==> config.mk <==
export PLATFORM = ihp-sg13g2
export DESIGN_NAME = demux1_4
export DESIGN_NICKNAME = d
export VERILOG_FILES = /design/src/rtl/demux1_4.sv
export SDC_FILE = /design/constraint.sdc
export NUM_CORES = 1
export LEC_CHECK = 0
export BUFFER_PORTS_ARGS = -buffer_cell sg13g2_buf_4
export CORE_MARGIN = 20
export CORE_UTILIZATION = 40
export DETAILED_ROUTE_END_ITERATION = 6
export GPL_TIMING_DRIVEN = 0
export PLACE_DENSITY = 0.64
export RECOVER_POWER = 25
export SYNTH_ARGS = -nofsm -noshare
export SYNTH_HDL_FRONTEND = slang
export SYNTH_SLANG_ARGS = --single-unit
==> constraint.sdc <==
create_clock -name clk -period 1.3 [get_ports clk]
set_clock_uncertainty 0.1 [all_clocks]
set_input_delay 0.065 -clock clk [delete_from_list [all_inputs] [get_ports clk]]
set_output_delay 0.065 -clock clk [all_outputs]
set_load 0.1 [all_outputs]
==> src/rtl/demux1_4.sv <==
// demux1_4: registered 1-to-4 packet demultiplexer.
// A single valid/ready input stream is routed to channel a/b/c/d by {s0,s1}
// (00->a, 01->b, 10->c, 11->d). The channel is locked on the first beat of a
// packet and held until the beat carrying in_last.
// Each channel has a one-entry output buffer.
// Optional feature: define DEMUX_COUNT_EN to enable the per-channel
// delivered-beat counters. Without it, the x_cnt ports are tied to zero.
module demux1_4 #(
  parameter int W = 8
) (
  input  logic         clk,
  input  logic         rst,
  input  logic [W-1:0] in_data,
  input  logic         in_last,
  input  logic         in_valid,
  output logic         in_ready,
  input  logic         s0,
  input  logic         s1,
  output logic [W-1:0] a_data,
  output logic [W-1:0] b_data,
  output logic [W-1:0] c_data,
  output logic [W-1:0] d_data,
  output logic         a_last,
  output logic         b_last,
  output logic         c_last,
  output logic         d_last,
  output logic         a_valid,
  output logic         b_valid,
  output logic         c_valid,
  output logic         d_valid,
  input  logic         a_ready,
  input  logic         b_ready,
  input  logic         c_ready,
  input  logic         d_ready,
  output logic [7:0]   a_cnt,
  output logic [7:0]   b_cnt,
  output logic [7:0]   c_cnt,
  output logic [7:0]   d_cnt
);

  typedef enum logic {IDLE, BURST} state_t;

  state_t              state_q, state_d;
  logic [1:0]          lch_q, lch_d;
  logic [3:0]          vld_q, vld_d;
  logic [3:0]          last_q, last_d;
  logic [3:0][W-1:0]   data_q, data_d;

  logic [3:0]          rdy_vec;
  logic [3:0]          xfer;
  logic [1:0]          tgt;
  logic                accept;

  assign rdy_vec = {d_ready, c_ready, b_ready, a_ready};
  assign xfer    = vld_q & rdy_vec;

  // Target selection, input handshake, FSM next state and buffer next state
  always_comb begin
    state_d = state_q;
    lch_d   = lch_q;
    vld_d   = vld_q;
    last_d  = last_q;
    data_d  = data_q;

    tgt      = (state_q == IDLE) ? {s0, s1} : lch_q;
    in_ready = !vld_q[tgt] | rdy_vec[tgt];
    accept   = in_valid & in_ready;

    unique case (state_q)
      IDLE: begin
        if (accept && !in_last) begin
          state_d = BURST;
          lch_d   = {s0, s1};
        end
      end
      BURST: begin
        if (accept && in_last) begin
          state_d = IDLE;
        end
      end
      default: state_d = IDLE;
    endcase

    for (int unsigned i = 0; i < 4; i++) begin
      if (accept && (tgt == 2'(i))) begin
        vld_d[i]  = 1'b1;
        data_d[i] = in_data;
        last_d[i] = in_last;
      end else if (xfer[i]) begin
        vld_d[i]  = 1'b0;
      end
    end
  end

  // State and output buffer registers; reset overrides any accept/transfer
  always_ff @(posedge clk) begin
    if (rst) begin
      state_q <= IDLE;
      lch_q   <= '0;
      vld_q   <= '0;
      last_q  <= '0;
      data_q  <= '0;
    end else begin
      state_q <= state_d;
      lch_q   <= lch_d;
      vld_q   <= vld_d;
      last_q  <= last_d;
      data_q  <= data_d;
    end
  end

  assign {d_valid, c_valid, b_valid, a_valid} = vld_q;
  assign {d_last,  c_last,  b_last,  a_last}  = last_q;
  assign a_data = data_q[0];
  assign b_data = data_q[1];
  assign c_data = data_q[2];
  assign d_data = data_q[3];

`ifdef DEMUX_COUNT_EN
  logic [3:0][7:0] cnt_q, cnt_d;

  // Delivered-beat counters, wrapping naturally at 255
  always_comb begin
    cnt_d = cnt_q;
    for (int unsigned i = 0; i < 4; i++) begin
      if (xfer[i]) begin
        cnt_d[i] = cnt_q[i] + 8'd1;
      end
    end
  end

  // Counter registers
  always_ff @(posedge clk) begin
    if (rst) begin
      cnt_q <= '0;
    end else begin
      cnt_q <= cnt_d;
    end
  end

  assign a_cnt = cnt_q[0];
  assign b_cnt = cnt_q[1];
  assign c_cnt = cnt_q[2];
  assign d_cnt = cnt_q[3];
`else
  assign a_cnt = '0;
  assign b_cnt = '0;
  assign c_cnt = '0;
  assign d_cnt = '0;
`endif

endmodule

Word level (Yosys, flattened, before mapping)
Cells that the tools add are included.

storage, ports and cells
  bits of input ports = 18
  output and inout bits = 73
  flip-flop bits (word level) = 43

operators by class
  order comparisons = 1
  equal/unequal tests = 3
  mux-type cells = 16
  reductions and logical operators = 14
  bitwise operators = 4

operators by type and width
  operator                                              number
  2-to-1 mux 1 bit                                      12
  nonzero test 2 bit                                    4
  logical AND 1 bit                                     6
  bitwise AND 4 bit                                     1
  binary-select mux 1 bit (select 2 bit)                2
  equality test 2 bit (second input constant)           2
  < comparator 2 x 3 -> 1 bit (second input constant)   1
  equality test 2 x 1 -> 1 bit (second input constant)  1
  logical NOT 1 bit                                     2
  logical NOT 2 bit                                     1
  2-to-1 mux 2 bit                                      1
  case mux 1 bit (2 select lines)                       1
  AND reduction 2 bit                                   1
  bitwise AND 1 bit                                     1
  NOT 1 bit                                             1
  OR 1 bit                                              1

Logic depth before layout (Yosys ltp)
Gate-level depths: netlist of the first run.

  depth in word-level cells = 9
  depth in mapped cells = 6
  gate-level depth less buffers = 4

Worst setup path before layout of the first run
No wires, ideal clock.

  path kind = register -> register
  start = register vld_q[3]
  end = register state_q
  buffers on the path = 0
  data required time = 1.078 ns
  clock period less this slack = 1.619 ns
  data arrival time = 1.398 ns
  stages on the path, launching flop included = 5
  library setup time = 0.122 ns
  slack = -0.319 ns
  cells stage by stage = dfrbpq_1 > nand2b_1 > mux4_1 > nand2_1 > mux2_1

between the ends
  longest elaborated chain between the ends = 8
  elaborated cells on any way between the ends = 10
  those cells by class = mux: 5; bitwise: 2; reduce/logical: 3

ends and longest elaborated chain
  item                                         RTL line  RTL
  from (decl)                                  45        logic [3:0] vld_q, vld_d;
  from (signal assigned)                       106       vld_q <= vld_d;
  binary-select mux 1 bit (select 2 bit) *     66        in_ready = !vld_q[tgt] | rdy_vec[tgt];
  2-to-1 mux 1 bit (not written as such) *     66
  logical NOT 1 bit *                          66
  OR 1 bit *                                   66
  via in_ready                                 16        output logic in_ready,
  bitwise AND 1 bit *                          67        accept = in_valid & in_ready;
  logical AND 1 bit, on equally long branches  77, 71
  2-to-1 mux 1 bit, on equally long branches   77, 71
  case mux 1 bit (2 select lines) *            69        unique case (state_q)
  to (signal assigned)                         104       state_q <= state_d;
  to (decl)                                    43        state_t state_q, state_d;

The timed path passes the listed nets; every way through them passes the cells marked *. The select of a mux whose other input is x is not followed.
A chain may end at the register's enable or synchronous reset.

Final worst setup path of the first run
  start = register state_q
  end = output port in_ready

between the ends
  longest elaborated chain between the ends = 5
  elaborated cells on any way between the ends = 7
  those cells by class = mux: 5; bitwise: 1; reduce/logical: 1

ends and longest elaborated chain
  item                                    RTL line  RTL
  2-to-1 mux 2 bit *                      65        tgt = (state_q == IDLE) ? {s0, s1} : lch_q;
  binary-select mux 1 bit (select 2 bit)  66
  2-to-1 mux 1 bit (not written as such)  66
  logical NOT 1 bit                       66
  OR 1 bit *                              66
  to (decl)                               16

Mark *: on every way between the ends. The rest lies on a longest branch, timed or not. The select of a mux whose other input is x is not followed.

==> flow_summary.toml, run 1 <==
[route]
wl_per_cell_um = 23.5
detailedRoute.firstPassIterationCount = 4
antenna_violation_net_count_after_detailed_routing = 0
wl_metal4_um = 133
vias_per_cell = 4.88
vias = 2058
wl_metal2_um = 5490
detailroute.wirelength.metal3_um = 4270
drt_wl_total_um = 9910
drt_iter0_drc = 100
drc_errors = 0

[layout]
antenna_diode_instance_count = 0
layout.nets = 436
finalNonFillerCells = 422
final_layout_size_suffix_gt1_share_pct = 18.7
layout-area-overhead-vs-synth_pct = 49.4

[timing]
setup-violations-final = 0
timing_worst_slew_pin_value_ns = 0.433
setup_ws_ns = 0.0474
highest_clock_rate_mhz = 798
rsz0062_at_grt = "yes"
final.setup.tns_ns = 0
pins_over_their_fanout_limit = 0
fin_crit_sh_pct = 96.4
slew_violations = 0
finalCriticalPeriod_ns = 1.25
max_slew_margin_pct = 82.7
final_number_of_hold_violating_endpoints = 0

[placement]
detailed_placer_s_ending_hpwl_um = 7860
port-buffer-count = 57
finalWeightedCongestion = 0.531
detailedPlace.worstSlack_ns = -0.280
post-place-cells = 394

[cts]
cts_tree = "built"
cts_inserted_buffers = 9
clk-insertion-delay-late_ns = 0.23
clock_tree.root_cell = "sg13g2_buf_4"
clock_tree.buffer_depth = 2
clkTransAtPathRegs_ns = 0.05
htree_num_levels = 3
cts.sink_count = 43

[yosys]
post_synth_instance_area_um2 = 3910
fraction_of_the_yosys_area_taken_by_sequential_cells_pct = 53.9
yosys_warnings = 1
synth_cell_type_count = 29
syn_inst = 245
synthFlopType = "sg13g2_dfrbpq_1"
syn_area_per_cell_um2 = 16.0
yosys_register_bits = 43

[worst_setup_path]
type_of_origin_of_the_critical_path = "flip-flop"
crit_required_ns = 1.13
max_stage_delay_ns = 0.22
critPathCaptureType = "output port"
crit_chain = "mux2_2, buf_2, mux4_1, buf_8"
worst-path-max-fanout = 4
cp_max_delay_cell = "sg13g2_dfrbpq_2"
cp.arrival_ns = 1.09
worst-setup-path-type = "reg2out"
ff2ff_setup_slack_ns = 0.05

[floorplan]
start_util_pct = 42.1
die_area_um2 = 19300
coreArea_um2 = 9300
taps = 0
horizontal_extent_of_the_die_um = 139
rows = 25
ioPinCount = 91
die_height_um = 139

[power_and_ir_drop]
fin_total_pwr_mw = 3.18
powerDensity_nw_per_um2 = 545
worst_ir_drop_vdd_uv = 4440
leakage_nw = 244

[global_route]
grt_pass1_wl_um = 14900
grt_max_degree = 9
grt_pass1_vias = 2169
grt_use_total_pct = 7.10
grt_antenna_before_repair = 0
total_grt_overflow = 0

[flow_run]
max-cap-violations = 0

[run_status]
run_status = "finished, final reports clean"

[min_path]
min_path_type = "in2reg"
==> power breakdown <==
group	internal, mW	switching (mW)	total [mW]
clock network	0.275	0.317	0.591
registers	1.85	0.0180	1.87
logic	0.202	0.518	0.720
==> placed cells by master, fill, tap and decap left out, drive strengths merged <==
cell	netlist	routed
nand4	1	1
or2	1	1
nand3	18	18
and4	1	1
a221oi	1	1
nor2	2	2
inv	3	8
nor2b	6	6
dfrbpq	43	43
tiehi	1	43
and2	2	2
nand2	41	41
tielo	1	32
nand2b	5	5
buf	47	133
nor3	1	1
or4	1	1
a21oi	41	41
nor4	3	3
o21ai	18	18
a22oi	1	1
mux4	1	1
mux2	6	6
dlygate4sd3	0	13
==> critical path, delay by kind of cell, from the launching register on <==
| family | cells | cell delay (ns) |
|---|---|---|
| muxes | 2 | 0.42 |
| DFF | 1 | 0.22 |
| buffers and inverters | 2 | 0.20 |
==> worst paths after layout <==
check                                 end  cells past startpoint       from
worst max register to register   lch_q[1]                      6    state_q
worst min register to register  a_data[6]                      2  a_data[6]
worst max-delay path             in_ready                      4    state_q
worst min-delay path             lch_q[0]                      4         s1
==> per-stage QoR <==
stage	hold slack, ns	utilization (%)	cell area (um2)
6_report	0.0189	62.8	5840
4_1_cts	0.00210	63.3	5890
5_1_grt	0.0179	62.8	5840
3_3_place_gp	0.153	56.7	5280
3_5_place_dp	0.155	58.2	5410
2_1_floorplan	0.0708	-	4450
==> sequential cells by signal, indices dropped and copies added (netlist names) <==
register  flops
lch_q         2
a_data        8
d_data        8
c_data        8
vld_q         4
state_q       1
last_q        4
b_data        8
==> logic make-up after synthesis <==
logic type / count (synthesis) / synth area share (%)
other: 2 / 0.371
DFF: 43 / 53.9
and+or+nand+nor: 82 / 17.9
muxes: 7 / 3.80
buffers and inverters: 50 / 9.79
AOI/OAI and AO/OA: 61 / 14.3
==> cell type report <==
type                            instances  area (um2)
Tie cell                               75         544
Fill cell                             529        3450
Buffer                                 41         325
Clock inverter                          5        27.2
Inverter                                3        16.3
Sequential cell                        43        2120
Clock buffer                           10         138
Multi-Input combinational cell        150        1420
Timing Repair Buffer                   95        1260
==> cells in the mapped netlist (2+ instances only) <==
cell type / number / share of area, %
sg13g2_nand3_1: 18 / 4.2
sg13g2_buf_1: 44 / 8.2
sg13g2_and2_1: 2 / 0.46
sg13g2_dfrbpq_1: 43 / 54
sg13g2_a21oi_1: 41 / 9.5
sg13g2_nand2_1: 41 / 7.6
sg13g2_o21ai_1: 18 / 4.2
sg13g2_mux2_1: 5 / 2.3
sg13g2_inv_1: 3 / 0.42
sg13g2_nand2b_1: 5 / 1.2
sg13g2_nor2b_1: 6 / 1.4
sg13g2_nor4_1: 2 / 0.56
==> repair_timing <==
| item | 4_1_cts | 5_1_grt |
|---|---|---|
| pin swaps | 1 | 6 |
| setup buffers | 2 | 4 |
| endpoints found under the hold margin | 39 | 0 |
| gates resized for setup | 26 | 15 |
| hold buffers | 13 | 0 |
| setup endpoints to repair | 42 | 36 |
==> per-layer routing <==
metal | share of wire (%) | track usage [%]
Metal5 | 0.091 | 0
Metal4 | 1.3 | 0
Metal3 | 43 | 10.9
Metal2 | 55 | 18.4
Note: power is estimated with default switching activity, not from simulation.
==> run 2: changes to the inputs <==
Settings changed: CELL_PAD_IN_SITES_DETAIL_PLACEMENT set to 1, CELL_PAD_IN_SITES_GLOBAL_PLACEMENT set to 1, CORE_UTILIZATION 40 to 38, PLACE_DENSITY 0.64 to 0.78.
==> flow_summary.toml, run 2 (synthesis gave the netlist of run 1 again) <==
[cts]
cts_inserted_buffers = 9
clock_tree.root_cell = "sg13g2_buf_4"
clock_tree.buffer_depth = 2
cts.sink_count = 43
cts_tree = "built"
htree_num_levels = 3
clk-insertion-delay-late_ns = 0.23
clkTransAtPathRegs_ns = 0.05

[route]
detailedRoute.firstPassIterationCount = 4
vias_per_cell = 5.07
drt_wl_total_um = 11500
wl_per_cell_um = 27.0
drc_errors = 0
antenna_violation_net_count_after_detailed_routing = 0
drt_iter0_drc = 143
vias = 2156

[placement]
port-buffer-count = 57
post-place-cells = 394
dpl_cell_area_um2 = 5410
detailed_placer_s_ending_hpwl_um = 8780
finalWeightedCongestion = 0.503

[worst_setup_path]
critPathLaunch = "state_q"
crit_required_ns = 1.31
critPathCaptureType = "flip-flop"
worst-path-max-fanout = 8
worstReg2RegEnd = "a_data[6]"
cp.arrival_ns = 1.30
cp_max_delay_cell = "sg13g2_dfrbpq_2"
worst-setup-path-type = "reg2reg"
crit_chain = "mux2_2, buf_8, buf_16, nor4_2, buf_8, nand2_2, a21oi_2"
worst-r2r-cell-count = 7
max_stage_delay_ns = 0.22
timing.critical_path.to = "a_data[6]"
most_frequent_cp_cell = "sg13g2_buf_8"
ff2ff_setup_slack_ns = 0.01
type_of_origin_of_the_critical_path = "flip-flop"
r2r-start = "state_q"

[power_and_ir_drop]
powerDensity_nw_per_um2 = 543
leakage_nw = 241
fin_total_pwr_mw = 3.22
worst_ir_drop_vdd_uv = 6590

[floorplan]
start_util_pct = 39.3
coreArea_um2 = 9950
taps = 0
die_height_um = 141
die_area_um2 = 20000
horizontal_extent_of_the_die_um = 141
ioPinCount = 91
rows = 26

[timing]
max_slew_margin_pct = 82.2
highest_clock_rate_mhz = 778
final_number_of_hold_violating_endpoints = 0
timing_worst_slew_pin_value_ns = 0.446
fin_worst_hold_slack_ns = 0.0200
rsz0062_at_grt = "yes"
slew_violations = 0
final.setup.tns_ns = 0
setup-violations-final = 0
fin_crit_sh_pct = 98.9
finalCriticalPeriod_ns = 1.29
pins_over_their_fanout_limit = 0

[layout]
layout_commonest_cell = "sg13g2_buf_1"
layout-area-overhead-vs-synth_pct = 51.7
multi_input_logic_area_um2 = 1460
stdcell_area_um2 = 5930
num-fill-cells = 706
layout.nets = 439
antenna_diode_instance_count = 0
final_layout_size_suffix_gt1_share_pct = 20.7
seq_area_um2 = 2120
most_frequent_cells_in_the_layout = "69 x sg13g2_buf_1, 54 x sg13g2_buf_4, 43 x sg13g2_tiehi"
finalNonFillerCells = 425

[run_status]
run_status = "finished, final reports clean"

[global_route]
grt_pass1_wl_um = 16700
total_grt_overflow = 0
grt_pass1_vias = 2279
grt_use_total_pct = 7.86
grt_antenna_before_repair = 0
grt_max_degree = 9

[flow_run]
max-cap-violations = 0

[min_path]
min_path_type = "in2reg"
==> run 2: changes by cell type in the layout (fill, tap and decap cells not counted), sizes merged <==
| cell | before | now |
|---|---|---|
| buf | 133 | 136 |
==> run 2: worst max-delay path, delay by kind of cell, from the launching register on <==
kind,cells,cell delay [ns]
DFF,1,0.22
and+or+nand+nor,2,0.24
AOI/OAI and AO/OA,1,0.08
buffers and inverters,3,0.31
muxes,1,0.20
==> run 2: worst min-delay path by stage <==
stage	end	slack [ns]	depth (start not counted)	from
after floorplan	a_data[0]	0.07	2	in_data[0]
after global placement	d_data[6]	0.15	3	in_data[6]
after detailed placement	d_data[0]	0.16	3	in_data[0]
after CTS	lch_q[0]	0.007	4	s1
after global routing	lch_q[0]	0.01	4	s1
final	lch_q[0]	0.02	4	s1
==> run 2: repair_timing <==
| item | in CTS | in global routing |
|---|---|---|
| gates resized for setup | 21 | 29 |
| pin swaps | 2 | 9 |
| endpoints found under the setup margin | 42 | 37 |
| hold buffers | 13 | 0 |
| setup buffers | 5 | 3 |
| endpoints found under the hold margin | 39 | 0 |
==> run 2: per-stage QoR <==
stage               setup WS, ns  utilization [%]
finish                    0.0146             59.6
global placement         -0.0929             53.0
detailed placement        -0.308             54.4
CTS                      0.00524             59.1
global route             -0.0570             59.6
floorplan                 -0.124                -
==> run 2: metal layers <==
metal	up-vias	global-route usage (%)	wire length, um
Metal1	1129	-	-
Metal3	28	10.6	4460
Metal2	999	22.3	6910
Metal4	0	0	119
Metal5	-	0	0
==> run 2: layout make-up <==
class                           instances  share of cell area (%)
Buffer                                 42                    5.56
Clock buffer                           10                    2.32
Clock inverter                          5                   0.459
Inverter                                3                   0.275
Multi-Input combinational cell        150                    24.7
Sequential cell                        43                    35.6
Tie cell                               75                    9.17
Timing Repair Buffer                   97                    21.9
==> run 2: where the power goes <==
part / internal [mW] / switching (mW)
Clock: 0.275 / 0.330
Sequential: 1.85 / 0.0190
Combinational: 0.209 / 0.538
Total: 2.34 / 0.887
==> run 3: changes to the inputs <==
Settings changed: ABC_AREA set to 1, CELL_PAD_IN_SITES_DETAIL_PLACEMENT 1 to unset, CELL_PAD_IN_SITES_GLOBAL_PLACEMENT 1 to unset, CORE_UTILIZATION 38 to 40, PLACE_DENSITY 0.78 to 0.64.
==> flow_summary.toml, run 3 <==
[yosys]
synth_largest_area_cell = "sg13g2_dfrbpq_1"
fraction_of_the_yosys_area_taken_by_sequential_cells_pct = 54.4
yosys.cell_count.top_type = "sg13g2_nor2_1"
syn_area_per_cell_um2 = 14.8
synth.top_cells.by_area = "sg13g2_dfrbpq_1 54%, sg13g2_nor2_1 14%, sg13g2_buf_1 6.9%"
post_synth_instance_area_um2 = 3870
netlist.area_leader.share_pct = 54.4
synth_cell_type_count = 20
synth.cells.most_frequent = "74 x sg13g2_nor2_1, 43 x sg13g2_dfrbpq_1, 37 x sg13g2_buf_1, 28 x sg13g2_nor3_1, 17 x sg13g2_nand2_1"
yosys_register_bits = 43
synthFlopType = "sg13g2_dfrbpq_1"
syn_inst = 261
yosys_warnings = 1

[route]
vias = 2096
antenna_violation_net_count_after_detailed_routing = 0
drc_errors = 0
drt_iter0_drc = 109
vias_per_cell = 4.46
drt_wl_total_um = 10200
detailedRoute.firstPassIterationCount = 4
wl_per_cell_um = 21.8

[floorplan]
horizontal_extent_of_the_die_um = 138
ioPinCount = 91
die_height_um = 138
start_util_pct = 41.8
die_area_um2 = 19200
coreArea_um2 = 9250
taps = 0
rows = 25

[worst_setup_path]
cp.arrival_ns = 1.50
worst-setup-path-type = "reg2reg"
type_of_origin_of_the_critical_path = "flip-flop"
crit_required_ns = 1.30
critPathCaptureType = "flip-flop"
ff2ff_setup_slack_ns = -0.20
worst-path-max-fanout = 6

[cts]
clock_tree.root_cell = "sg13g2_buf_4"
clkTransAtPathRegs_ns = 0.04
htree_num_levels = 3
clk-insertion-delay-late_ns = 0.23
cts_tree = "built"
cts.sink_count = 43
clock_tree.buffer_depth = 2
cts_inserted_buffers = 9

[layout]
num-fill-cells = 430
layout_commonest_cell = "sg13g2_buf_1"
final_util_pct = 72.4
final_layout_size_suffix_gt1_share_pct = 38.7
multi_input_logic_area_um2 = 1730
layout-area-overhead-vs-synth_pct = 73.1
antenna_diode_instance_count = 0
seq_area_um2 = 2120
most_frequent_cells_in_the_layout = "77 x sg13g2_buf_1, 57 x sg13g2_buf_4, 45 x sg13g2_nor2_2"
layout.nets = 483

[power_and_ir_drop]
worst_ir_drop_vdd_uv = 5750
powerDensity_nw_per_um2 = 526
leakage_nw = 216
fin_total_pwr_mw = 3.53

[timing]
fin_worst_hold_slack_ns = 0.0464
setup-violations-final = 44
setup_ws_ns = -0.204
rsz0062_at_grt = "yes"
pins_over_their_fanout_limit = 0
highest_clock_rate_mhz = 665
slew_violations = 0
max_slew_margin_pct = 82.3
timing_worst_slew_pin_value_ns = 0.445
final_number_of_hold_violating_endpoints = 0
finalCriticalPeriod_ns = 1.50
fin_crit_sh_pct = 116

[global_route]
total_grt_overflow = 0
grt_max_degree = 9
grt_pass1_wl_um = 15600
grt_use_total_pct = 7.41
grt_antenna_before_repair = 0
grt_pass1_vias = 2222

[placement]
port-buffer-count = 57
finalWeightedCongestion = 0.507
detailedPlace.worstSlack_ns = -0.480
detailed_placer_s_ending_hpwl_um = 7530

[run_status]
failed_checks = "negative setup slack"
run_status = "finished, violations left"

[flow_run]
max-cap-violations = 0

[min_path]
min_path_type = "in2reg"
[run 3: final timing paths]
kind               end       from  cells past startpoint
min reg2reg  d_data[5]  d_data[5]                      2
min           lch_q[0]         s1                      5
max reg2reg  d_data[1]    state_q                     14
max          d_data[1]    state_q                     14
[run 3: critical path: stages, from the launching register on]
cell             delay (ns)
sg13g2_dfrbpq_2        0.25
sg13g2_inv_8           0.04
sg13g2_nand2_2         0.03
sg13g2_nand2_2         0.11
sg13g2_nand2_2         0.06
sg13g2_nor2b_2         0.04
sg13g2_nor2_2          0.08
sg13g2_nand2_2         0.08
sg13g2_nand2_2         0.06
sg13g2_nand2_2         0.10
sg13g2_nor2_2          0.10
sg13g2_buf_8           0.11
sg13g2_buf_16          0.07
sg13g2_nor2_1          0.04
sg13g2_nor3_2          0.09
[run 3: logic make-up (layout without fill, tap and decap cells)]
kind of cell | count (synthesis) | count (layout) | share of synthesized area (%)
other cells | 2 | 75 | 0.375
buf+inv | 51 | 187 | 9.93
compound gates | 15 | 15 | 3.51
simple gates | 150 | 150 | 31.8
flops | 43 | 43 | 54.4
[run 3: report_power, final]
part | internal [mW] | switching (mW)
logic | 0.305 | 0.698
clock network | 0.283 | 0.307
registers | 1.90 | 0.0344
total | 2.49 | 1.04
[run 3: final cells by class]
type | count | share of cell area [%]
clock buffers | 11 | 2.17
tie cells | 75 | 8.12
flip-flops and latches | 43 | 31.6
plain buffers | 38 | 4.36
multi-input cells | 165 | 25.9
inverters | 13 | 1.84
clock inverters | 5 | 0.406
repair buffers | 120 | 25.6
[run 3: metrics by stage]
step / setup TNS, ns / instance area [um2] / std cells
after floorplan: -6.04 / 4410 / 334
after CTS: -5.62 / 6510 / 465
after global placement: -7.27 / 5240 / 391
after global routing: -10.90 / 6700 / 470
final: -7.10 / 6700 / 470
after detailed placement: -14.65 / 5330 / 403
[run 3: timing repair]
item | CTS | global route
endpoints found under the hold margin | 40 | 0
pin swaps | 34 | 28
hold buffers | 14 | 0
setup buffers | 35 | 6
endpoints found under the setup margin | 42 | 44
gates resized for setup | 78 | 43
[run 3: per-layer routing]
layer	routed length (um)	global-route usage (%)	vias to the layer above	part of all wire (%)
Metal2	5980	20.0	905	58
Metal3	4190	10.7	21	41
Metal1	-	-	1170	-
Metal5	0	0	-	0
Metal4	83	0.0242	0	0.81
